## src/rtl/alu16_seq.sv

```systemverilog
// alu16_seq: runs a 16-bit ADD HL,rr / INC16 / DEC16 / ADD SP,e8 operation
// through a shared 8-bit ALU in two passes: the low byte, then the high byte with carry.
// Ports:
//   clock, reset                 system clock and synchronous active-high reset
//   start, op, a_in, b_in,       request; inputs are captured when the request is accepted
//   flags_in
//   busy, done, result,          status and 16-bit result with final ZNHC flags
//   flags_out
//   alu_op, alu_data0,           drive the external 8-bit ALU
//   alu_data1, alu_flags,
//   alu_size
//   alu_data_in, alu_flags_in    byte result and flags returned by the ALU
module alu16_seq (
    input  logic        clock,
    input  logic        reset,
    input  logic        start,
    input  logic [1:0]  op,
    input  logic [15:0] a_in,
    input  logic [15:0] b_in,
    input  logic [3:0]  flags_in,
    output logic        busy,
    output logic        done,
    output logic [15:0] result,
    output logic [3:0]  flags_out,
    output logic [4:0]  alu_op,
    output logic [7:0]  alu_data0,
    output logic [7:0]  alu_data1,
    output logic [3:0]  alu_flags,
    output logic        alu_size,
    input  logic [7:0]  alu_data_in,
    input  logic [3:0]  alu_flags_in
);

    localparam logic [4:0] ALU_ADD   = 5'd0;
    localparam logic [4:0] ALU_ADC   = 5'd1;
    localparam logic [4:0] ALU_SUB   = 5'd2;
    localparam logic [4:0] ALU_SBC   = 5'd3;
    localparam logic [4:0] ALU_PASS0 = 5'd16;

    localparam logic ALU_SIZE_8  = 1'b0;
    localparam logic ALU_SIZE_16 = 1'b1;

    localparam logic [1:0] ST_IDLE = 2'd0;
    localparam logic [1:0] ST_LOW  = 2'd1;
    localparam logic [1:0] ST_HIGH = 2'd2;
    localparam logic [1:0] ST_DONE = 2'd3;

    localparam logic [1:0] OP_ADD16 = 2'd0;
    localparam logic [1:0] OP_INC16 = 2'd1;
    localparam logic [1:0] OP_DEC16 = 2'd2;
    localparam logic [1:0] OP_ADDSP = 2'd3;

    logic [1:0]  state;
    logic [1:0]  op_q;
    logic [15:0] a_q;
    logic [15:0] b_q;
    logic [3:0]  f_q;
    logic [7:0]  lo_byte;
    logic [1:0]  lo_hc;
    logic [3:0]  final_flags;

    // Z and N returned by the ALU are never used: Z is carried over from
    // the captured flags and N is always cleared for these operations.
    logic unused_alu_zn;
    assign unused_alu_zn = ^alu_flags_in[3:2];

    assign busy = (state == ST_LOW) || (state == ST_HIGH);
    assign done = (state == ST_DONE);

    // Final ZNHC, evaluated while the high-byte pass is on the ALU.
    always_comb begin
        final_flags = f_q;
        case (op_q)
            OP_ADD16: final_flags = {f_q[3], 1'b0, alu_flags_in[1:0]};
            OP_ADDSP: final_flags = {2'b00, lo_hc};
            default:  final_flags = f_q;
        endcase
    end

    always_comb begin
        alu_op    = ALU_PASS0;
        alu_data0 = 8'h00;
        alu_data1 = 8'h00;
        alu_flags = f_q;
        alu_size  = ALU_SIZE_8;
        case (state)
            ST_LOW: begin
                alu_data1 = a_q[7:0];
                alu_size  = ALU_SIZE_16;
                case (op_q)
                    OP_INC16: begin
                        alu_op    = ALU_ADD;
                        alu_data0 = 8'h01;
                    end
                    OP_DEC16: begin
                        alu_op    = ALU_SUB;
                        alu_data0 = 8'h01;
                    end
                    default: begin
                        alu_op    = ALU_ADD;
                        alu_data0 = b_q[7:0];
                    end
                endcase
            end
            ST_HIGH: begin
                alu_data1 = a_q[15:8];
                alu_size  = ALU_SIZE_16;
                // Only the low-byte carry feeds the high pass.
                alu_flags = {f_q[3], 2'b00, lo_hc[0]};
                case (op_q)
                    OP_ADD16: begin
                        alu_op    = ALU_ADC;
                        alu_data0 = b_q[15:8];
                    end
                    OP_INC16: begin
                        alu_op    = ALU_ADC;
                        alu_data0 = 8'h00;
                    end
                    OP_DEC16: begin
                        alu_op    = ALU_SBC;
                        alu_data0 = 8'h00;
                    end
                    default: begin
                        // Sign-extend e8 into the high byte.
                        alu_op    = ALU_ADC;
                        alu_data0 = {8{b_q[7]}};
                    end
                endcase
            end
            default: begin
                alu_op    = ALU_PASS0;
                alu_data0 = 8'h00;
                alu_data1 = 8'h00;
                alu_flags = f_q;
                alu_size  = ALU_SIZE_8;
            end
        endcase
    end

    always_ff @(posedge clock) begin
        if (reset) begin
            state     <= ST_IDLE;
            op_q      <= 2'd0;
            a_q       <= 16'h0000;
            b_q       <= 16'h0000;
            f_q       <= 4'h0;
            lo_byte   <= 8'h00;
            lo_hc     <= 2'b00;
            result    <= 16'h0000;
            flags_out <= 4'h0;
        end else begin
            case (state)
                ST_IDLE: begin
                    if (start) begin
                        op_q  <= op;
                        a_q   <= a_in;
                        b_q   <= b_in;
                        f_q   <= flags_in;
                        state <= ST_LOW;
                    end
                end
                ST_LOW: begin
                    lo_byte <= alu_data_in;
                    lo_hc   <= alu_flags_in[1:0];
                    state   <= ST_HIGH;
                end
                ST_HIGH: begin
                    result    <= {alu_data_in, lo_byte};
                    flags_out <= final_flags;
                    state     <= ST_DONE;
                end
                default: begin
                    state <= ST_IDLE;
                end
            endcase
        end
    end

endmodule

```

## config.mk

```make
export PLATFORM = ihp-sg13g2
export DESIGN_NAME = alu16_seq
export DESIGN_NICKNAME = d
export VERILOG_FILES = /design/src/rtl/alu16_seq.sv
export SDC_FILE = /design/constraint.sdc
export NUM_CORES = 1
export LEC_CHECK = 0
export BUFFER_PORTS_ARGS = -buffer_cell sg13g2_buf_2
export CELL_PAD_IN_SITES_DETAIL_PLACEMENT = 0
export CELL_PAD_IN_SITES_GLOBAL_PLACEMENT = 1
export CORE_AREA = 20 20 162 165
export CTS_CLUSTER_SIZE = 6
export DETAILED_ROUTE_END_ITERATION = 8
export DIE_AREA = 0 0 182 185
export PLACE_DENSITY = 0.73
export SYNTH_ARGS = -nofsm -noshare
export SYNTH_HDL_FRONTEND = slang
export SYNTH_SLANG_ARGS = --single-unit
```

## constraint.sdc

```tcl
create_clock -name clock -period 0.8 [get_ports clock]
set_input_delay 0.04 -clock clock [delete_from_list [all_inputs] [get_ports clock]]
set_output_delay 0.04 -clock clock [all_outputs]
set_load 0.005 [all_outputs]
```

==> results by group, run 1 <==
Routing
  • WL/cell: between 20 and 25 µm
  • ANT nets after route: 0
  • Drt total wl: between 15000 and 20000 µm
  • Vias per inst: just over 5
  • Via Count: roughly 3.5k
  • DR pass1 iterations: 4
  • Drt initial violations: 149
  • DR DRC count: 0

Power
  • Sequential power share: around 47%
  • Switching Fraction: around 18%
  • Lkg Pwr: 673 nW
  • VDD IR max: between 8000 and 9000 µV
  • Combinational share of power: 14.0%
  • Power share of the clock group: around 39%
  • Internal power: 8.91 mW
  • Total power: ~11 mW
  • Power per cell area: 1020 mW/mm²
  • Psw: 1.96 mW

Floorplan
  • Top Ports: 101
  • Core area: roughly 0.02 mm²
  • Placement Rows: 37
  • Die area: 0.0337 mm²
  • Chip height: between 150 and 200 µm
  • Die Wd: ~180 µm
  • Initial Util: 32.0%
  • # Taps: 0

Yosys
  • Syn Std Cell Area: ~0.0063 mm²
  • Synth warnings: 1
  • Register area share after synthesis: 54.2%
  • Main synth FF type: dfrbpq_1
  • Synth unique cells: 27
  • Gate count of the mapped netlist: 383
  • Avg Inst Size Synth: between 15 and 20 µm²
  • Post-synthesis register bit count: 70

Layout
  • Final nets: roughly 720
  • Most frequent cells in the layout: buf_2, tiehi, dfrbpq_1
  • Ant diodes: 0
  • Post-Layout Cell Count: a little under 700
  • Commonest non-fill, non-tap cell in the layout: buf_2
  • Layout area overhead: 69.2%
  • Share of layout cells above drive strength 1: 34.4%

STA
  • Clock Skews: ~0.012 ns
  • Fmax: around 900 MHz
  • Max-slew violations: 0
  • Final setup TNS: -12.92 ns
  • Final Hold Fails: 0
  • Unrepaired setup endpoints after global routing: true
  • Slack of the critical path: -0.330 ns
  • Final setup fails: 84
  • Worst Max-Slew Pin Slew: between 0.15 and 0.2 ns
  • Slew HR: between 90% and 100%
  • Max-fanout violation count: 1
  • Final worst path period share: 141%
  • Tmin final: about 1.1 ns

Global routing
  • GRT busiest layer: Metal2
  • Vias in the first global route: ~3.7k
  • Total congestion overflow: 0
  • Total track usage: under 10%
  • Largest net degree at the start of global routing: 17
  • Metal3 Use GR: 10.1%
  • GR Metal4 Demand/Resource: 0%
  • Metal2 Resource Use GR: about 17%
  • First-pass GRT wire length: between 20000 and 25000 µm
  • Initial antenna violation count: 0

Hold path
  • Hold crit path type: input port to flop
  • Hold-critical path depth: 4

Status
  • Status: complete, but fails checks
  • Violations in the final reports: max-fanout violations, negative setup slack

Place
  • GP Congestion: between 0.5 and 0.6
  • Setup WS pre-CTS: -0.0969 ns
  • Port bufs: 96
  • Final HPWL DP: roughly 12000 µm
  • Dpl cells: about 580

Critical path
  • WP data arrival: ~1.1 ns
  • FF-to-FF path depth: 8
  • Register-to-register setup slack: -0.22 ns
  • CP Launch Type: flop
  • Crit-path max FO: 4
  • Req. time, crit path: between 0.7 and 0.8 ns
  • Critical setup path kind: flop to primary output
  • Critical Path Sink Type: primary output

Clocking
  • Worst skew pair latency: approximately 0.3 ns
  • Htree depth: 4
  • Clock transition at the registers of the reported paths: roughly 0.030 ns
  • CTS tree: done
  • Clock Tree Root: buf_8
  • Clock buffer depth: 2
  • CTS buffer count: 17
  • CTS Sinks: 70

Flow run
  • Max_cap viols: 0
[final cells by class]
class	instances	area, µm²
Timing Repair Buffer	238	3380
Clock inverter	10	54.4
Inverter	14	90.7
Sequential cell	70	3440
Clock buffer	17	749
Multi-Input combinational cell	256	2480
Tie cell	72	523
Fill cell	1075	9090
[path summary, 6_finish.rpt]
path                                      to          from
worst max-delay path            alu_flags[0]      state[1]
worst min-delay path                  b_q[9]         start
worst max register to register  flags_out[1]       op_q[0]
worst min register to register  flags_out[2]  flags_out[2]
[logic make-up (layout without fill, tap and decap cells)]
group | count (synthesis) | in the layout | share of synthesized area [%]
buffers and inverters | 55 | 279 | 9.58
flip-flops | 70 | 70 | 54.2
AO/OA/AOI/OAI | 134 | 134 | 19.7
multiplexers | 1 | 1 | 0.287
AND/OR/NAND/NOR | 119 | 119 | 15.6
other | 2 | 72 | 0.229
XOR/XNOR | 2 | 2 | 0.459
[power by group through the flow]
stage | Clock (mW) | Sequential (mW) | Combinational, mW
final | 4.29 | 5.06 | 1.53
after global routing | 4.52 | 5.08 | 1.64
after CTS | 4.37 | 5.06 | 1.27
after detailed placement | 0 | 5.10 | 0.957
after global placement | 0 | 5.09 | 0.946
after floorplan | 0 | 5.08 | 0.540
[worst max-delay path: stages, from the launching register on]
cell and delay [ns]:
dfrbpq_2 0.21, nand2b_1 0.09, buf_8 0.10, buf_2 0.09, buf_8 0.08, mux2_1 0.15
buf_2 0.09
[stage by stage]
step	utilization [%]	instance area [µm²]	hold WS (ns)
after global routing	54.1	10700	0.0461
final	54.1	10700	0.0475
after detailed placement	40.7	8070	0.216
after global placement	40.7	8070	0.216
after floorplan	-	6840	0.146
after CTS	50.9	10100	0.0326
[metal layers]
| metal | wire, µm | up-vias |
|---|---|---|
| Metal2 | 9100 | 1549 |
| Metal5 | 0 | - |
| Metal3 | 6910 | 39 |
| Metal4 | 149 | 0 |
| Metal1 | - | 1885 |
[cell usage after synthesis, types with 2 or more instances]
master,count,area [µm²]
buf_1,18,131
nand2b_1,2,18.1
and2_1,4,36.3
buf_8,10,236
o21ai_1,47,426
nand3_1,48,435
a221oi_1,2,29.0
dfrbpq_1,70,3430
nor2_1,3,21.8
nand2_1,54,392
a22oi_1,10,108
nor2_2,2,21.8
nor3_1,2,18.1
buf_4,6,87.1
a21oi_1,75,680
buf_2,7,63.5
inv_1,13,70.8
[sequential cells by signal, summed over array words and instances (netlist names)]
| name | cells |
|---|---|
| flags_out | 4 |
| lo_hc | 2 |
| op_q | 2 |
| a_q | 16 |
| state | 2 |
| result | 16 |
| f_q | 4 |
| lo_byte | 8 |
| b_q | 16 |
[timing repair]
| item | CTS | global route |
|---|---|---|
| pin swaps | 42 | 65 |
| hold endpoints to repair | 58 | 0 |
| hold buffers | 49 | 0 |
| gates resized for setup | 42 | 75 |
| setup endpoints to repair | 94 | 94 |
| cloned | 0 | 0 |
| setup buffers | 13 | 13 |
Note: power is estimated with default switching activity, not from simulation.
==> run 2: changes to the inputs <==
--- a/config.mk
+++ b/config.mk
@@ -5,13 +5,14 @@
 export SDC_FILE = /design/constraint.sdc
 export NUM_CORES = 1
 export LEC_CHECK = 0
+export ABC_AREA = 1
 export BUFFER_PORTS_ARGS = -buffer_cell sg13g2_buf_2
 export CELL_PAD_IN_SITES_DETAIL_PLACEMENT = 0
 export CELL_PAD_IN_SITES_GLOBAL_PLACEMENT = 1
-export CORE_AREA = 20 20 162 165
+export CORE_AREA = 20 20 160 163
 export CTS_CLUSTER_SIZE = 6
 export DETAILED_ROUTE_END_ITERATION = 8
-export DIE_AREA = 0 0 182 185
+export DIE_AREA = 0 0 180 183
 export PLACE_DENSITY = 0.73
 export SYNTH_ARGS = -nofsm -noshare
 export SYNTH_HDL_FRONTEND = slang
==> results by group, run 2 <==
Status
  • Status: complete, but fails checks (unchanged)
  • Violations in the final reports: max-fanout violations, negative setup slack (unchanged)

Yosys
  • Largest family of logic cells by synthesized area: simple AND/OR/NAND/NOR gates (was compound AO/OA/AOI/OAI gates)
  • Main synth FF type: dfrbpq_1 (unchanged)
  • Post-synthesis register bit count: 70 (unchanged)
  • Gate count of the mapped netlist: 389 (was 383)
  • Fraction of synthesized cell area in xor and xnor cells: 0.237% (was 0.459%)
  • Synth area leader: dfrbpq_1 (unchanged)
  • Compound-gate portion of the synthesized area: 17.4% (was 19.7%)
  • Simple-Gate Fraction of Synth Area: 17.5% (was 15.6%)
  • Register area share after synthesis: 56.1% (was 54.2%)
  • Avg Inst Size Synth: 15.7 µm² (was 16.5 µm²)
  • Top-count cell post-synth: nor2_1 (was a21oi_1)
  • Main area contributors after synthesis: dfrbpq_1, o21ai_1, nor2_1, a21oi_1, inv_1 (was dfrbpq_1, a21oi_1, nand3_1, o21ai_1, nand2_1)
  • Synth warnings: 1 (unchanged)
  • Synth unique cells: 21 (was 27)
  • Top post-synthesis cells by count: nor2_1, o21ai_1, dfrbpq_1 (was a21oi_1, dfrbpq_1, nand2_1)
  • Syn Std Cell Area: 0.00611 mm² (was 0.00633 mm²)
  • Top-area cell type share of the netlist area: 56.1% (was 54.2%)
  • Multiplexer share of the synthesized area: 0% (was 0.287%)

Critical path
  • Req. time, crit path: 0.76 ns (about the same)
  • WP data arrival: 1.06 ns (was 1.09 ns)
  • Critical Path Sink Type: primary output (unchanged)
  • CP Launch Type: flop (unchanged)
  • Critical setup path kind: flop to primary output (unchanged)
  • Crit-path max FO: 4 (unchanged)

Place
  • Final HPWL DP: 11100 µm (was 11900 µm)
  • GP Congestion: 0.539 (was 0.555)
  • Placed cell area: 0.00794 mm² (was 0.00807 mm²)
  • Port bufs: 96 (unchanged)

Layout
  • Ant diodes: 0 (unchanged)
  • Final nets: 729 (was 722)
  • Commonest non-fill, non-tap cell in the layout: buf_2 (unchanged)
  • Biggest regs: a_q x16, b_q x16, result x16 (unchanged)
  • Final Cell Area: 0.0108 mm² (was 0.0107 mm²)
  • Share of layout cells above drive strength 1: 35.1% (was 34.4%)
  • Most frequent cells in the layout: buf_2, o21ai_1, tiehi (was buf_2, tiehi, dfrbpq_1)
  • Layout area overhead: 76.2% (was 69.2%)

Power
  • Sequential power share: 46.8% (was 46.5%)
  • VDD IR max: 16700 µV (was 8170 µV)
  • Total power: 11.2 mW (was 10.9 mW)
  • Internal power: 9.17 mW (was 8.91 mW)
  • Switching Fraction: 18.3% (was 18.0%)
  • Power share of the clock group: 38.0% (was 39.4%)
  • Lkg Pwr: 660 nW (was 673 nW)
  • Power per cell area: 1040 mW/mm² (was 1020 mW/mm²)
  • Combinational share of power: 15.1% (was 14.0%)
  • Psw: 2.05 mW (was 1.96 mW)

Routing
  • WL/cell: 22.3 µm (was 23.9 µm)
  • Via Count: 3252 (was 3473)
  • Vias per inst: 4.75 (was 5.13)
  • ANT nets after route: 0 (unchanged)
  • Drt total wl: 15200 µm (was 16200 µm)
  • Drt initial violations: 155 (was 149)
  • DR pass1 iterations: 4 (unchanged)
  • DR DRC count: 0 (unchanged)

Clocking
  • CTS buffer count: 17 (unchanged)
  • Clock buffer depth: 2 (unchanged)
  • CTS Sinks: 70 (unchanged)
  • Clock Tree Root: buf_8 (unchanged)
  • Clock transition at the registers of the reported paths: 0.03 ns (about the same)
  • Worst skew pair latency: 0.29 ns (was 0.30 ns)
  • CTS tree: done (unchanged)
  • Htree depth: 4 (unchanged)

STA
  • Final setup fails: 89 (was 84)
  • Clock Skews: 0.00720 ns (was 0.0123 ns)
  • Unrepaired setup endpoints after global routing: true (unchanged)
  • Final Hold Fails: 0 (unchanged)
  • Fmax: 906 MHz (was 885 MHz)
  • Max-fanout violation count: 1 (unchanged)
  • Tmin final: 1.10 ns (was 1.13 ns)
  • Final setup TNS: -15.29 ns (was -12.92 ns)
  • Worst Max-Slew Pin Slew: 0.193 ns (was 0.173 ns)
  • Final worst path period share: 138% (was 141%)
  • Slew HR: 92.3% (was 93.1%)
  • Max-slew violations: 0 (unchanged)
  • Slack of the critical path: -0.304 ns (was -0.330 ns)

Global routing
  • Vias in the first global route: 3443 (was 3685)
  • Total congestion overflow: 0 (unchanged)
  • Total track usage: 6.11% (was 6.47%)
  • Initial antenna violation count: 0 (unchanged)
  • First-pass GRT wire length: 22600 µm (was 24700 µm)
  • Largest net degree at the start of global routing: 17 (unchanged)

Floorplan
  • Placement Rows: 37 (unchanged)
  • Core area: 0.0195 mm² (was 0.0198 mm²)
  • Top Ports: 101 (unchanged)
  • Die Wd: 180 µm (was 182 µm)
  • Die area: 0.0329 mm² (was 0.0337 mm²)
  • # Taps: 0 (unchanged)
  • Initial Util: 31.3% (was 32.0%)
  • Chip height: 183 µm (was 185 µm)

Hold path
  • Hold crit path type: input port to flop (unchanged)

Flow run
  • Max_cap viols: 0 (unchanged)
## run 2: kinds of logic after synthesis
group,after synthesis
other,2
buffers and inverters,66
DFF,70
xor gates and xnor gates,1
AOI/OAI and AO/OA,117
and+or+nand+nor,133
## run 2: per-layer routing
metal | routed length, µm | global-route usage, % | share of wire (%) | vias up
Metal5 | 0 | 0 | 0 | -
Metal4 | 123 | 0 | 0.81 | 0
Metal3 | 6420 | 9.52 | 42 | 34
Metal2 | 8680 | 15.7 | 57 | 1400
Metal1 | - | - | - | 1818
## run 2: critical path, stage by stage, from the launching register on
cell      delay [ns]
dfrbpq_1        0.18
buf_2           0.08
nor2_2          0.10
inv_2           0.07
buf_4           0.08
buf_8           0.07
o21ai_1         0.09
buf_2           0.09
## run 2: cell type report
class                   instances  area, µm²
repair buffers                228       3480
clock inverters                10       54.4
multi-input cells             251       2310
flip-flops and latches         70       3430
fillers                      1062       8760
tie cells                      72        523
inverters                      36        227
clock buffers                  17        749
## run 2: repair_timing
item / in CTS / in global routing
setup buffers: 19 / 12
pin swaps: 10 / 26
hold endpoints to repair: 58 / 0
hold buffers: 50 / 0
resized for setup: 57 / 82
setup endpoints to repair: 92 / 91
## run 2: power by group through the flow
| stage | combinational, mW | clock [mW] | sequential, mW |
|---|---|---|---|
| after global routing | 1.83 | 4.50 | 5.28 |
| after CTS | 1.39 | 4.36 | 5.24 |
| after global placement | 1.03 | 0 | 5.27 |
| final | 1.70 | 4.27 | 5.25 |
| after detailed placement | 1.04 | 0 | 5.28 |
| after floorplan | 0.538 | 0 | 5.24 |
## run 2: final timing paths
kind	startpoint	endpoint	slack, ns	depth (start not counted)
setup reg to reg	state[1]	b_q[4]	-0.21	7
hold reg to reg	lo_byte[4]	result[4]	0.29	2
hold / removal	start	f_q[2]	0.23	6
setup / recovery	state[1]	alu_data1[7]	-0.30	7
## run 2: metrics by stage
stage          hold WS, ns  std cells  worst slack, ns  utilization [%]
2_1_floorplan       0.0959        459           0.0243                -
3_3_place_gp         0.190        586          -0.0420             40.7
3_5_place_dp         0.193        586          -0.0584             40.7
4_1_cts              0.132        679           -0.286             51.7
5_1_grt              0.241        684           -0.382             55.2
6_report             0.230        684           -0.304             55.2
